`src/rtl/timer_ctrl.sv`:
```
// Control and interrupt sequencer for a 64-bit timer: prescaled count enable, debug halt,
// clear strobe on disable, and a sticky, maskable compare interrupt.
module timer_ctrl #(
    parameter int DIV_MAX = 8
) (
    input  logic        clk,
    input  logic        rst_n,
    input  logic        timer_en,
    input  logic        div_en,
    input  logic [3:0]  div_val,
    input  logic        dbg_mode,
    input  logic        halt_req,
    input  logic [63:0] cmp,
    input  logic        int_en,
    input  logic        int_st_clr,
    input  logic [63:0] cnt,
    output logic        cnt_en,
    output logic        cnt_clr,
    output logic        halt_ack,
    output logic        int_st,
    output logic        tim_int
);

    localparam logic [3:0] DIV_MAX_V = 4'(DIV_MAX);

    typedef enum logic [1:0] {IDLE, RUN, HALT} state_t;

    state_t             state;
    logic [DIV_MAX-1:0] pcnt;
    logic [DIV_MAX-1:0] mask;
    logic [3:0]         e;
    logic               div_en_q;
    logic [3:0]         div_val_q;
    logic               div_chg;
    logic               tick;
    logic               match_q;
    logic               halt_hit;

    // NOTE: every variable gets a default before any condition, so no latch is inferred.
    always_comb begin
        e    = '0;
        mask = '0;
        if (div_en) begin
            e = (div_val > DIV_MAX_V) ? DIV_MAX_V : div_val;
        end
        for (int i = 0; i < DIV_MAX; i++) begin
            mask[i] = (i < int'(e));
        end
        // Any edit to the divider fields restarts the divide period and suppresses this tick.
        div_chg = (div_en != div_en_q) || (div_val != div_val_q);
        tick    = !div_chg && ((e == 4'd0) || (pcnt == mask));
    end

    assign halt_hit = dbg_mode & halt_req;
    assign cnt_en   = (state == RUN) && tick;
    assign halt_ack = (state == HALT);
    assign tim_int  = int_st & int_en;

    // NOTE: sequential state uses non-blocking assignments so every register samples pre-edge values.
    always_ff @(posedge clk or negedge rst_n) begin
        if (!rst_n) begin
            state     <= IDLE;
            pcnt      <= '0;
            div_en_q  <= 1'b0;
            div_val_q <= '0;
            match_q   <= 1'b0;
            int_st    <= 1'b0;
            cnt_clr   <= 1'b0;
        end else begin
            div_en_q  <= div_en;
            div_val_q <= div_val;
            match_q   <= (cnt == cmp);
            cnt_clr   <= 1'b0;

            // A new match outranks a simultaneous write-1-to-clear.
            if (match_q) begin
                int_st <= 1'b1;
            end else if (int_st_clr) begin
                int_st <= 1'b0;
            end

            case (state)
                IDLE: begin
                    pcnt <= '0;
                    if (timer_en) begin
                        state <= RUN;
                    end
                end
                RUN: begin
                    if (!timer_en) begin
                        state   <= IDLE;
                        pcnt    <= '0;
                        cnt_clr <= 1'b1;
                    end else begin
                        if (halt_hit) begin
                            state <= HALT;
                        end
                        pcnt <= (div_chg || tick) ? '0 : pcnt + DIV_MAX'(1);
                    end
                end
                HALT: begin
                    if (!timer_en) begin
                        state   <= IDLE;
                        pcnt    <= '0;
                        cnt_clr <= 1'b1;
                    end else begin
                        if (!halt_hit) begin
                            state <= RUN;
                        end
                        if (div_chg) begin
                            pcnt <= '0;
                        end
                    end
                end
                default: begin
                    state <= IDLE;
                    pcnt  <= '0;
                end
            endcase
        end
    end

endmodule

```
`config.mk`:
```
export PLATFORM = asap7
export DESIGN_NAME = timer_ctrl
export DESIGN_NICKNAME = d
export VERILOG_FILES = /design/src/rtl/timer_ctrl.sv
export SDC_FILE = /design/constraint.sdc
export NUM_CORES = 1
export LEC_CHECK = 0
export ABC_AREA = 0
export BUFFER_PORTS_ARGS = -buffer_cell BUFx2_ASAP7_75t_R
export CAP_MARGIN = 20
export CELL_PAD_IN_SITES_DETAIL_PLACEMENT = 1
export CELL_PAD_IN_SITES_GLOBAL_PLACEMENT = 2
export CORE_ASPECT_RATIO = 2
export CORE_MARGIN = 1
export CORE_UTILIZATION = 24
export CORNER = TC
export DETAILED_ROUTE_END_ITERATION = 10
export GPL_ROUTABILITY_DRIVEN = 0
export HOLD_SLACK_MARGIN = 8.0
export PLACE_DENSITY = 0.8
export SETUP_SLACK_MARGIN = 5.0
export SYNTH_ARGS = -nofsm -noshare
export SYNTH_HDL_FRONTEND = slang
export SYNTH_SLANG_ARGS = --single-unit
```
`constraint.sdc`:
```
# times in ps, capacitances in fF
create_clock -name clk -period 300 [get_ports clk]
set_clock_uncertainty 15 [all_clocks]
set_input_delay 0 -clock clk [delete_from_list [all_inputs] [get_ports clk]]
set_output_delay 0 -clock clk [all_outputs]
set_load 2 [all_outputs]
```
Word level (Yosys, flattened, before mapping)
Index checks and enable logic that the tools add are counted.

Muxes and demuxes: 17. Bitwise gates (word level): 2. Magnitude comparators: 9. $mul: 0. Divide/modulo/power cells: 0. Add/subtract/negate cells: 1. Shift operators: 0. Equal/unequal tests: 10. Reduce and logical (&&, ||, !) cells: 11.

Operator list (count): $eq 64x64->1 (1); $mux 8 (4); $lt 3x4->1 const A (4); $pmux 8 s2 (1); $mux 2 (5); $add 8x1->8 const B (1); $eq 8x8->1 (1); $lt 1x4->1 const A (2); $lt 2x4->1 const A (2); $mux 4 (2); $ne 3x3->1 const B (2); $pmux 2 s3 (1); $gt 4x4->1 const B (1); $logic_not 4->1 (1); $mux 1 (4); $ne 4x4->1 (1); $logic_or 1x1->1 (3); $ne 3x2->1 const B (1); $reduce_and 3->1 (1); $and 1x1->1 (2); $eq 2x1->1 const B (1); $eq 2x2->1 const B (1); $logic_and 1x1->1 (2); $logic_not 2->1 (1); other kinds (5) (5).

Output and inout port bits: 5. RAM bits: 0. Memories: 0. ROM bits: 0. Register bits: 18. Bits of input ports: 140. Word-level logic and storage cells: 57. Latch bits: 0.

Logic depth before layout (Yosys ltp)
Gate-level depths: netlist of run 1.

Depth after elaboration: 11. Gate-level depth with buffers: 8. Depth with buffers taken out: 7.

Least setup slack after synthesis of run 1
No wires, ideal clock.

Path kind: reg2reg. Start: register pcnt[5]. End: register pcnt[4]. Path buffers: 0. Setup time: 8.5 ps. Required time: 276.5 ps. Period minus slack after synthesis: 294.1 ps. Arrival time: 270.7 ps. Stages on the path, launching flop included: 8. Setup slack: 5.9 ps. Cell sequence: DFFASRHQNx1 AOI211x1 OR3x1 OA21x2 OR5x1 AO21x2 OA211x2 AO21x2.

Word-level cells in the longest chain between the ends: 7.

RTL lines: start: declaration (RTL line 29) `logic [DIV_MAX-1:0] pcnt;`; start signal: assignment (RTL line 98) `pcnt <= (div_chg || tick) ? '0 : pcnt + DIV_MAX'(1);`; $eq 8x8->1 (RTL line 51) `tick = !div_chg && ((e == 4'd0) || (pcnt == mask));`; $logic_or 1x1->1 (RTL line 51); $logic_and 1x1->1 (RTL line 51); $logic_or 1x1->1 (RTL line 98); $mux 8 (RTL line 98); $mux 8 (RTL line 90) `if (!timer_en) begin`; $pmux 8 s2 (RTL line 82) `case (state)`.

No other way between the ends. A chain may end at the register's enable or synchronous reset.

Worst setup path in the final report of run 1
Start: register pcnt[5]. End: output port cnt_en.

Word-level cells in the longest chain between the ends: 4.

RTL lines: $eq 8x8->1 (RTL line 51); $logic_or 1x1->1 (RTL line 51); $logic_and 1x1->1 (RTL line 51); $logic_and 1x1->1 (RTL line 55) `assign cnt_en = (state == RUN) && tick;`; end: declaration (RTL line 17) `output logic cnt_en,`.

No other way between the ends.

==> results.txt, run 1 <==
----------------------------------------------------
[Outcome]
  Outcome ... finished with violations
  Failing checks ... negative setup slack

[Finish]
  Non-filler instance count after layout ... approximately 550
  Post-route cell area ... roughly 49 µm²
  Area Overhead vs Synth ... 63.29%
  Fraction of final layout cells sized beyond drive strength 1 ... between 60% and 70%
  Diode insertion count for antenna repair ... 0
  Most common cell after layout, fill and taps aside ... BUFx2
  Most used cells in the layout excluding fill and tap cells ... BUFx2, XOR2x2, INVx1, DFFASRHQNx1, TIEHIx1
  # nets final ... roughly 570

[STA]
  Number of failing setup endpoints in the final timing report ... 9
  Post-route worst setup slack ... -41.73 ps
  Worst-Margin Slew ... around 85 ps
  Minimum hold slack ... 8.774 ps
  Relative slew slack ... ~73%
  Maximum clock rate ... 2.926 GHz
  Crit share post-route ... 113.9%
  Setup repair after global routing missed its margin ... yes
  Number of pins with negative max-slew slack in the final report ... 0
  Final hold viol count ... 0
  Final sum of negative setup slack ... -201.2 ps
  Tmin final ... between 300 and 400 ps

[Clock network]
  Maximum buffer depth of the clock tree ... 2
  Clk Tree Root Cell ... BUFx4
  Count of H-tree levels built during CTS ... 1
  TritonCTS buffer count ... 3
  Clock-pin slew on the worst setup and hold paths ... approximately 23 ps
  CTS Sinks ... 18
  Clock tree from TritonCTS ... built
  Worst-skew pair later-pin latency ... between 50 and 60 ps

[Synthesis]
  Share of synthesized cell area in full adder, half adder and majority cells ... less than 1%
  Fraction of the mapped netlist area in compound gates ... 14.31%
  Cell type with the highest aggregate area in the netlist ... XOR2x2
  Summed instance area of the synthesized netlist ... slightly below 30 µm²
  Synthesized-area fraction occupied by xor and xnor cells ... ~35%
  Share of the yosys chip area belonging to registers ... between 20% and 30%
  Mean area per synthesized cell ... about 0.14 µm²
  Main combinational cell family by area after synthesis ... XOR/XNOR gates
  Netlist cell types ... 33
  Post-synthesis simple-gate area fraction ... 21.23%
  Fraction of synthesized cell area taken by the top area cell type ... 31.81%
  Number of instances in the synthesized netlist ... around 220
  Cell types occupying the most area after synthesis ... XOR2x2, DFFASRHQNx1, OR4x1
  Number of warnings issued by yosys ... 1
  #FFs+latches synth ... 18

[Detailed routing]
  DRC violations left ... 0
  Avg Vias per Cell ... about 5
  ANT nets after route ... 0
  Wire per inst ... 1.628 µm
  Iteration-0 DRC count of the detailed router ... 42
  Vias ... 2793
  First-pass DRT Iterations ... 4
  Final WL ... 889 µm

[Placed design]
  Hpwl dp ... between 700 and 800 µm
  Cell total after placement ... 495
  Placed cell area ... 44.45 µm²
  Buffers on Ports ... approximately 140

[Die]
  Starting density of the core ... between 20% and 30%
  Full die area ... about 180 µm²
  Area of the core ... 122.6 µm²
  Chip Height ... between 15 and 20 µm
  Die X ... ~10 µm
  Cell row count ... between 50 and 60
  I/O pins ... 145

[Setup path]
  Worst setup path class ... reg -> out
  Endpoint kind of the worst setup timing path ... output port
  Maximum net fanout on the critical path ... 4
  Critical path launch point type ... flop
  R2r setup slk ... -24 ps
  Worst path arrival time ... 327 ps
  R2r worst-path depth ... 10
  Critical path destination ... cnt_en
  Required time at the worst-slack endpoint ... 285 ps
  Start of the worst register-to-register path ... pcnt[5]
  Critical R2R Capture ... pcnt[6]
  Critical path origin ... pcnt[5]

[Global routing]
  GR Overflow Total ... 0
  Largest net degree at the start of global routing ... 19
  Wire length of the first global-routing pass ... 1390 µm
  Vias in the first global route ... ~3000
  Overall fraction of global-route tracks in use ... under 10%

[Power and ir drop]
  Leakage power ... roughly 37 nW
  Largest voltage drop on the vdd net ... approximately 0.0016 V
  Power per standard cell area ... around 4200 nW/µm²
  Power consumption ... 0.0002057 W

[Min path]
  Min-delay worst type ... in -> reg

[Run]
  Max-cap viol count ... 0

----------------------------------------------------
[cells in the mapped netlist]
master and count:
XOR2x2 59, INVx1 30, DFFASRHQNx1 18, OR4x1 16
NOR2x1 9, AND2x2 8, AO221x1 8, AND3x1 6
OR5x1 5, AND4x1 4, AO21x1 4, AO21x2 4
BUFx6f 4, OA21x2 4, OAI22x1 4, OR3x1 4
XNOR2x2 4, NAND2x1 3, OA211x2 3, AND3x2 2
AOI211x1 2, OAI21x1 2, OR2x2 2, AND5x1 1
AND5x2 1, AO221x2 1, AO22x1 1, AO32x1 1
MAJx2 1, NOR3x1 1, OR2x4 1, TIEHIx1 1
XNOR2x1 1
[state kept, by name, summed over array words and instances, names as in the netlist]
| name | cells |
|---|---|
| div_val_q | 4 |
| int_st | 1 |
| match_q | 1 |
| div_en_q | 1 |
| pcnt | 8 |
| cnt_clr | 1 |
| state | 2 |
[worst max-delay path, stage by stage (launching register included)]
cell	delay, ps
DFFASRHQNx1	67
BUFx6f	23
NAND2x1	8
AO21x1	23
OA21x2	17
OR5x1	41
AO21x2	30
NAND2x1	11
AND4x1	32
BUFx3	21
[logic make-up after synthesis]
| logic type | after synthesis |
|---|---|
| AOI/OAI and AO/OA | 34 |
| xor gates and xnor gates | 64 |
| adders and majority gates | 1 |
| buffers and inverters | 34 |
| DFF | 18 |
| other | 1 |
| and+or+nand+nor | 63 |
[metrics by stage]
stage	setup slack, ps	util, %
after floorplan	5.851	-
after global placement	2.584	36.25
after detailed placement	-3.938	36.25
after CTS	-43.02	39.61
after global routing	-49.43	39.61
final	-41.73	39.61
[layout make-up]
class	count	area, µm²
Fill cell	848	74.05
Clock buffer	4	0.4811
Inverter	30	1.312
Multi-Input combinational cell	162	21.08
Timing Repair Buffer	198	14.70
Sequential cell	18	6.823
Tie cell	18	0.7873
Tap cell	116	3.383
[power breakdown]
group	switching, W	internal, W
combinational	0.0000348	0.0000696
clock	0.0000246	0.0000293
sequential	0.00000107	0.0000463
total	0.0000605	0.000145
[what timing repair did]
action	in CTS	in global routing
hold buffers	45	0
resized for setup	3	1
gates cloned	0	0
setup endpoints to repair	5	9
setup buffers	2	1
hold endpoints to repair	36	0
pin swaps	5	0
[layer usage]
metal	routed length, µm	GRT usage (%)	vias up	share of wire, %
M1	-	-	1158	-
M2	285	10.96	1364	32
M3	395	11.86	203	44
M4	142	4.832	66	16
M5	66	2.582	2	7.4
M6	0	0	0	0
M7	0	0	-	0
[how the worst min path moves through the flow]
stage	from	to	cells after the start
floorplan	rst_n	cnt_clr	0
global placement	int_st_clr	int_st	2
detailed placement	int_st_clr	int_st	2
CTS	cmp[38]	match_q	6
global route	cmp[38]	match_q	6
finish	cmp[38]	match_q	6
No activity file was read; power rests on OpenSTA's default activity.
==> inputs of run 2 (changes only) <==
--- a/config.mk
+++ b/config.mk
@@ -8,16 +8,14 @@
 export ABC_AREA = 0
 export BUFFER_PORTS_ARGS = -buffer_cell BUFx2_ASAP7_75t_R
 export CAP_MARGIN = 20
-export CELL_PAD_IN_SITES_DETAIL_PLACEMENT = 1
-export CELL_PAD_IN_SITES_GLOBAL_PLACEMENT = 2
 export CORE_ASPECT_RATIO = 2
 export CORE_MARGIN = 1
-export CORE_UTILIZATION = 24
+export CORE_UTILIZATION = 25
 export CORNER = TC
 export DETAILED_ROUTE_END_ITERATION = 10
 export GPL_ROUTABILITY_DRIVEN = 0
 export HOLD_SLACK_MARGIN = 8.0
-export PLACE_DENSITY = 0.8
+export PLACE_DENSITY = 0.54
 export SETUP_SLACK_MARGIN = 5.0
 export SYNTH_ARGS = -nofsm -noshare
 export SYNTH_HDL_FRONTEND = slang
==> run 2 against run 1 <==
The flow still finishes with violations (negative setup slack). Largest cell class unchanged. Cell count is 0.73% lower. Combinational power hardly changed. Clock power is 1% lower. Global-route usage is 0.50 points higher.
==> results.txt, run 2 (synthesis results as in run 1) <==
----------------------------------------------------
[Finish]
  Count of fill cells added during filler insertion ... 634 (-25%)
  Flip-flop count of the largest register after layout ... 8 (unchanged)
  Largest registers ... pcnt (8), div_val_q (4), state (2)
  Most used cells in the layout excluding fill and tap cells ... BUFx2, XOR2x2, INVx1, DFFASRHQNx1, TIEHIx1
  Most common cell after layout, fill and taps aside ... BUFx2
  Fraction of final layout cells sized beyond drive strength 1 ... 67.91% (unchanged)
  Core occupancy in the finished layout ... 41.60% (+2.0 points)
  Diode insertion count for antenna repair ... 0 (unchanged)
  # nets final ... 571 (unchanged)
  Area Overhead vs Synth ... 62.16%
  Register with the highest flop count ... pcnt

[Power and ir drop]
  Largest voltage drop on the vdd net ... 0.001129 V (-31%)
  Power per standard cell area ... 4260 nW/µm² (+0.58%)
  Leakage power ... 36.56 nW (-1.5%)
  Power consumption ... 0.0002055 W (-0.11%)

[Die]
  Area of the core ... 115.9 µm² (-5.4%)
  Starting density of the core ... 25.65% (+1.4 points)
  Chip Height ... 17.42 µm (-1.8%)
  Cell row count ... 56 (-3.4%)
  Die X ... 9.712 µm (-1.6%)
  Full die area ... 169.2 µm² (-3.4%)
  I/O pins ... 145 (unchanged)

[Setup path]
  Endpoint kind of the worst setup timing path ... output port
  Biggest cell delay along the critical path ... 64 ps (-3 ps)
  Critical path launch point type ... flop
  Required time at the worst-slack endpoint ... 285 ps (about the same)
  Count of buffering cells on the critical path with inverters included ... 2 (unchanged)
  Worst setup path class ... reg -> out
  R2r worst-path depth ... 9 (-1)
  Maximum net fanout on the critical path ... 3 (-1)
  Start of the worst register-to-register path ... pcnt[5]
  Slowest stage cell on the critical path ... DFFASRHQNx1
  Worst path arrival time ... 324 ps (-3 ps)
  Critical R2R Capture ... pcnt[7]
  Largest delay contributor family on the critical path ... simple AND/OR/NAND/NOR gates
  R2r setup slk ... -9 ps (+15 ps)
  Crit-path cells ... BUFx3, NAND2x1, AO21x1, OA21x2, OR5x1, AO21x2, NAND2x1, AND4x1, BUFx3

[Detailed routing]
  Vias ... 2874 (+2.9%)
  DRC violations left ... 0 (unchanged)
  First-pass DRT Iterations ... 4 (unchanged)
  Wire per inst ... 1.716 µm (+5.4%)
  Final WL ... 930 µm (+4.6%)
  Iteration-0 DRC count of the detailed router ... 27 (-36%)
  Avg Vias per Cell ... 5.303 (+3.7%)
  ANT nets after route ... 0 (unchanged)

[Clock network]
  Maximum buffer depth of the clock tree ... 2 (unchanged)
  Clk Tree Root Cell ... BUFx4
  Count of H-tree levels built during CTS ... 1 (unchanged)
  TritonCTS buffer count ... 3 (unchanged)
  Clock-pin slew on the worst setup and hold paths ... 23 ps (about the same)
  Worst-skew pair later-pin latency ... 52 ps (about the same)
  Clock tree from TritonCTS ... built
  CTS Sinks ... 18 (unchanged)

[Global routing]
  Overall fraction of global-route tracks in use ... 6.618% (+0.50 points)
  GR Overflow Total ... 0 (unchanged)
  Vias in the first global route ... 3097 (+3.1%)
  Wire length of the first global-routing pass ... 1425 µm (+2.5%)
  Largest net degree at the start of global routing ... 19 (unchanged)

[Placed design]
  Buffers on Ports ... 144 (unchanged)
  Hpwl dp ... 828.6 µm (+7.6%)

[STA]
  Crit share post-route ... 112.9% (-0.96 points)
  Tmin final ... 338.8 ps (-2.883 ps)
  Final hold viol count ... 0 (unchanged)
  Relative slew slack ... 75.19% (+1.7 points)
  Number of failing setup endpoints in the final timing report ... 7 (-2)
  Post-route worst setup slack ... -38.85 ps (+2.883 ps)
  Worst-Margin Slew ... 79.40 ps (-5.461 ps)
  Setup repair after global routing missed its margin ... yes
  Maximum clock rate ... 2.951 GHz (+0.85%)
  Number of pins with negative max-slew slack in the final report ... 0 (unchanged)

[Outcome]
  Failing checks ... negative setup slack
  Outcome ... finished with violations

[Min path]
  Sink of the worst hold path ... match_q
  Launch instance of the worst min-delay path ... cmp[38]
  Count of cells along the worst hold path ... 6 (unchanged)
  Min-delay worst type ... in -> reg

[Run]
  Max-cap viol count ... 0 (unchanged)

----------------------------------------------------
==> run 2: metal layers <==
layer / vias up / global-route usage (%) / wire length [µm]
M1: 1159 / - / -
M2: 1415 / 9.303 / 250
M3: 241 / 15.02 / 477
M4: 59 / 4.967 / 141
M5: 0 / 2.922 / 61
M6: 0 / 0 / 0
M7: - / 0 / 0
==> run 2: worst register-to-register path: stages, from the launching register on <==
cell	delay, ps
DFFASRHQNx1	64
BUFx3	25
NAND2x1	9
AO21x1	23
OA21x2	17
OR5x1	41
AO21x2	30
BUFx3	22
OA211x2	35
AO21x2	26
==> run 2: how the worst max path moves through the flow <==
stage / from / end / slack [ps] / cells past startpoint
after floorplan: pcnt[5] / pcnt[4] / 6 / 7
after global placement: pcnt[5] / pcnt[7] / -3 / 7
after detailed placement: pcnt[5] / pcnt[4] / -6 / 7
after CTS: pcnt[5] / cnt_en / -39 / 9
after global routing: pcnt[5] / cnt_en / -45 / 9
final: pcnt[5] / cnt_en / -39 / 9
==> run 2: layout make-up <==
cell class	count	area (µm²)	area share (%)
flip-flops and latches	18	6.823	14.15
tie cells	18	0.7873	1.632
well taps	112	3.266	6.771
multi-input cells	162	20.98	43.50
inverters	30	1.312	2.721
clock buffers	4	0.4811	0.9976
repair buffers	198	14.58	30.23
==> run 2: timing repair <==
item,4_1_cts,5_1_grt
hold buffers,45,0
pin swaps,2,1
endpoints found under the setup margin,8,9
gates resized for setup,1,0
setup buffers,4,1
endpoints found under the hold margin,36,0
==> run 2: metrics by stage <==
stage / setup WS (ps) / std cells / setup TNS (ps) / hold WS, ps / instance area, µm²
final: -38.85 / 542 / -72.61 / 8.684 / 48.23
after detailed placement: -6.488 / 489 / -25.67 / -1.586 / 44.10
after floorplan: 5.851 / 232 / 0 / -36.16 / 30.49
after global routing: -44.61 / 542 / -110.7 / 10.05 / 48.23
after CTS: -38.60 / 542 / -62.74 / 9.641 / 48.23
after global placement: -3.394 / 489 / -10.59 / -1.470 / 44.10
==> run 2: power breakdown <==
part | internal (W) | switching, W
clock | 0.0000292 | 0.0000239
sequential | 0.0000463 | 0.00000114
combinational | 0.0000697 | 0.0000352
==> inputs of run 3 (changes only) <==
--- a/config.mk
+++ b/config.mk
@@ -5,7 +5,7 @@
 export SDC_FILE = /design/constraint.sdc
 export NUM_CORES = 1
 export LEC_CHECK = 0
-export ABC_AREA = 0
+export ABC_AREA = 1
 export BUFFER_PORTS_ARGS = -buffer_cell BUFx2_ASAP7_75t_R
 export CAP_MARGIN = 20
 export CORE_ASPECT_RATIO = 2
@@ -15,7 +15,7 @@
 export DETAILED_ROUTE_END_ITERATION = 10
 export GPL_ROUTABILITY_DRIVEN = 0
 export HOLD_SLACK_MARGIN = 8.0
-export PLACE_DENSITY = 0.54
+export PLACE_DENSITY = 0.53
 export SETUP_SLACK_MARGIN = 5.0
 export SYNTH_ARGS = -nofsm -noshare
 export SYNTH_HDL_FRONTEND = slang
==> run 3 against run 2 <==
The flow now finishes without violations. Synthesized cell count increased by 11%. Combinational power grew 9.5%. Sequential share of layout area down 0.57 points. Routed wire length fell by 1.7%. Clock power fell by 25%. Setup slack improved by 54 ps. Global-route usage fell by 0.085 points. First-iteration DRC count is 22% lower. Core utilization is 0.88 points lower. Critical path depth did not move. Critical endpoint unchanged. Largest power group unchanged. Highest routed layer unchanged.
==> results.txt, run 3 <==
----------------------------------------------------
[Setup path]
  Worst setup path class ... reg -> out
  Biggest cell delay along the critical path ... 65 ps (about the same)
  Slowest stage cell on the critical path ... DFFASRHQNx1
  Largest delay contributor family on the critical path ... flip-flops
  Crit-path cells ... BUFx3, NOR2x1, OAI21x1, NOR2x1, OAI21x1, NOR2x1, AOI21x1, NOR2x1, BUFx2
  Start of the worst register-to-register path ... pcnt[0]
  Critical R2R Capture ... pcnt[7]
  Worst path arrival time ... 270 ps (-54 ps)
  Critical path launch point type ... flop
  Endpoint kind of the worst setup timing path ... output port
  Required time at the worst-slack endpoint ... 285 ps (about the same)
  R2r setup slk ... 17 ps (+26 ps)
  R2r worst-path depth ... 9 (unchanged)
  Most repeated library cell on the critical path ... NOR2x1
  Count of buffering cells on the critical path with inverters included ... 2 (unchanged)
  Maximum net fanout on the critical path ... 2 (-1)

[Placed design]
  Hpwl dp ... 839.8 µm (+1.4%)
  Cell total after placement ... 519 (+6.1%)
  Buffers on Ports ... 144 (unchanged)
  Placed cell area ... 46.47 µm² (+5.4%)

[Die]
  Chip Height ... 17.91 µm (+2.8%)
  I/O pins ... 145 (unchanged)
  Starting density of the core ... 25.64% (about the same)
  Cell row count ... 58 (+3.6%)
  Full die area ... 178.3 µm² (+5.4%)
  Die X ... 9.956 µm (+2.5%)
  Area of the core ... 123.5 µm² (+6.5%)

[Finish]
  Post-route cell area ... 50.27 µm² (+4.2%)
  Register with the highest flop count ... pcnt
  Largest registers ... pcnt (8), div_val_q (4), state (2)
  Most used cells in the layout excluding fill and tap cells ... BUFx2, XNOR2x2, NAND2x1, NOR2x1, OAI21x1
  Diode insertion count for antenna repair ... 0 (unchanged)
  Non-filler instance count after layout ... 569 (+5.0%)
  # nets final ... 595 (+4.2%)
  Fraction of final layout cells sized beyond drive strength 1 ... 63.13% (-4.8 points)
  Most common cell after layout, fill and taps aside ... BUFx2
  Flip-flop count of the largest register after layout ... 8 (unchanged)
  Area Overhead vs Synth ... 58.82%
  Count of fill cells added during filler insertion ... 660 (+4.1%)

[Synthesis]
  Number of warnings issued by yosys ... 1 (unchanged)
  Netlist cell types ... 27 (-18%)
  #FFs+latches synth ... 18 (unchanged)
  Post-synthesis async set-or-reset flop share ... 100.0% (unchanged)
  Fraction of synthesized cell area taken by the top area cell type ... 27.36% (-4.5 points)
  Mean area per synthesized cell ... 0.1324 µm² (-4.3%)
  Synth top cells by count ... XNOR2x2, NAND2x1, NOR2x1
  Library cell with the highest instance count after synthesis ... XNOR2x2
  Cell types occupying the most area after synthesis ... XNOR2x2, DFFASRHQNx1, NAND2x1
  Cell type with the highest aggregate area in the netlist ... XNOR2x2
  Share of the yosys chip area belonging to registers ... 21.56% (-1.4 points)
  Number of instances in the synthesized netlist ... 239 (+11%)
  Summed instance area of the synthesized netlist ... 31.65 µm² (+6.4%)
  Primary FF master, synth ... DFFASRHQNx1

[Clock network]
  Maximum buffer depth of the clock tree ... 2 (unchanged)
  Clock-pin slew on the worst setup and hold paths ... 21 ps (-2 ps)
  Clk Tree Root Cell ... BUFx4
  Worst-skew pair later-pin latency ... 52 ps (about the same)
  Count of H-tree levels built during CTS ... 1 (unchanged)
  Clock tree from TritonCTS ... built
  CTS Sinks ... 18 (unchanged)
  TritonCTS buffer count ... 3 (unchanged)

[Min path]
  Count of cells along the worst hold path ... 4 (-2)
  Launch instance of the worst min-delay path ... div_en
  Min-delay worst type ... in -> reg
  Sink of the worst hold path ... div_en_q

[Power and ir drop]
  Clock network fraction of design power ... 19.7% (-6.1 points)
  Power per standard cell area ... 4014 nW/µm² (-5.8%)
  Switching Fraction ... 31.96% (+2.7 points)
  Leakage power ... 37.28 nW (+2.0%)
  Sequential share of power ... 23.5% (+0.4 points)
  Largest voltage drop on the vdd net ... 0.0008661 V (-23%)
  P_sw ... 0.00006451 W (+7.2%)
  Power consumption ... 0.0002018 W (-1.8%)
  Combinational group share of total power ... 56.8% (+5.7 points)
  Internal power summed over all cells ... 0.0001373 W (-5.5%)

[STA]
  Tmin final ... 284.9 ps (-53.92 ps)
  Final sum of negative setup slack ... 0 ps (+72.61 ps)
  Minimum hold slack ... 9.310 ps (+0.6257 ps)
  Number of failing setup endpoints in the final timing report ... 0 (-7)
  Relative slew slack ... 72.72% (-2.5 points)
  Number of pins with negative max-slew slack in the final report ... 0 (unchanged)
  Setup repair after global routing missed its margin ... no
  Maximum clock rate ... 3.510 GHz (+19%)
  Worst-Margin Slew ... 87.29 ps (+7.890 ps)
  Crit share post-route ... 94.98% (-18 points)
  Final hold viol count ... 0 (unchanged)

[Run]
  Max-cap viol count ... 0 (unchanged)

[Detailed routing]
  ANT nets after route ... 0 (unchanged)
  Vias ... 2832 (-1.5%)
  Avg Vias per Cell ... 4.977 (-6.1%)
  Iteration-0 DRC count of the detailed router ... 21 (-22%)
  DRC violations left ... 0 (unchanged)
  Final WL ... 914 µm (-1.7%)
  First-pass DRT Iterations ... 3 (-1)
  Wire per inst ... 1.606 µm (-6.4%)

[Global routing]
  GR Overflow Total ... 0 (unchanged)
  Wire length of the first global-routing pass ... 1456 µm (+2.2%)
  Vias in the first global route ... 3122 (+0.81%)
  Overall fraction of global-route tracks in use ... 6.533% (-0.085 points)
  Largest net degree at the start of global routing ... 19 (unchanged)

[Outcome]
  Outcome ... completed

----------------------------------------------------
[run 3: cell types whose count changed after synthesis, sizes merged, moves of 15 or more]
cell   delta
OR4      -16
XNOR2    +49
NAND2    +28
OAI21    +19
NOR2     +15
XOR2     -47
[run 3: cell type report]
cell class / instances / area, µm² / area share, %
Multi-Input combinational cell: 196 / 23.55 / 46.84
Timing Repair Buffer: 197 / 14.48 / 28.80
Sequential cell: 18 / 6.823 / 13.57
Tap cell: 116 / 3.383 / 6.729
Inverter: 21 / 0.9477 / 1.885
Tie cell: 18 / 0.7873 / 1.566
Clock buffer: 3 / 0.3062 / 0.6090
[run 3: routing by layer]
metal	wire [µm]	global-route usage, %
M7	0	0
M6	0	0
M5	90	4.910
M4	103	3.557
M3	489	14.64
M2	231	8.740
[run 3: cells by family (layout without fill, tap and decap cells)]
group	Yosys count	in the layout	share of synthesized area (%)
buffers and inverters	24	221	3.961
and+or+nand+nor	94	94	27.54
AOI/OAI and AO/OA	35	35	12.90
DFF	18	18	21.56
adders and majority gates	1	1	0.4146
other	1	18	0.1382
xor gates and xnor gates	66	66	33.49
[run 3: worst max-delay path by stage]
stage | startpoint | end | slack [ps] | cells past startpoint
after CTS | pcnt[0] | cnt_en | 9 | 9
after floorplan | pcnt[1] | pcnt[7] | 27 | 8
after global routing | pcnt[7] | cnt_en | 5 | 9
final | pcnt[7] | cnt_en | 15 | 9
after global placement | pcnt[0] | pcnt[7] | 27 | 8
after detailed placement | pcnt[0] | pcnt[7] | 24 | 8
[run 3: timing repair]
item / in CTS / in global routing
pin swaps: 0 / 1
hold endpoints to repair: 35 / 0
gates resized for setup: 0 / 3
hold buffers: 45 / 0
setup endpoints to repair: 1 / 2
setup buffers: 1 / 1
[run 3: stage by stage]
step	utilization, %	setup WS, ps
after floorplan	-	26.71
final	40.72	15.07
after CTS	40.61	8.864
after global routing	40.72	5.012
after detailed placement	37.64	23.84
after global placement	37.64	26.64
[run 3: power groups by stage]
stage	Combinational (W)	Clock, W	Sequential (W)
after floorplan	0.0000644	0	0.0000486
after global placement	0.000105	0	0.0000488
after detailed placement	0.000106	0	0.0000488
after CTS	0.000115	0.0000410	0.0000475
after global routing	0.000120	0.0000434	0.0000475
final	0.000115	0.0000397	0.0000474
[run 3: worst reg2reg max path, stage by stage (launching register included)]
cell and delay [ps]:
DFFASRHQNx1 63, BUFx3 24, NOR2x1 19, NAND2x1 19, NOR2x1 24, AND3x2 41, NAND2x1 16, AOI21x1 18
OAI21x1 15, OAI21x1 13
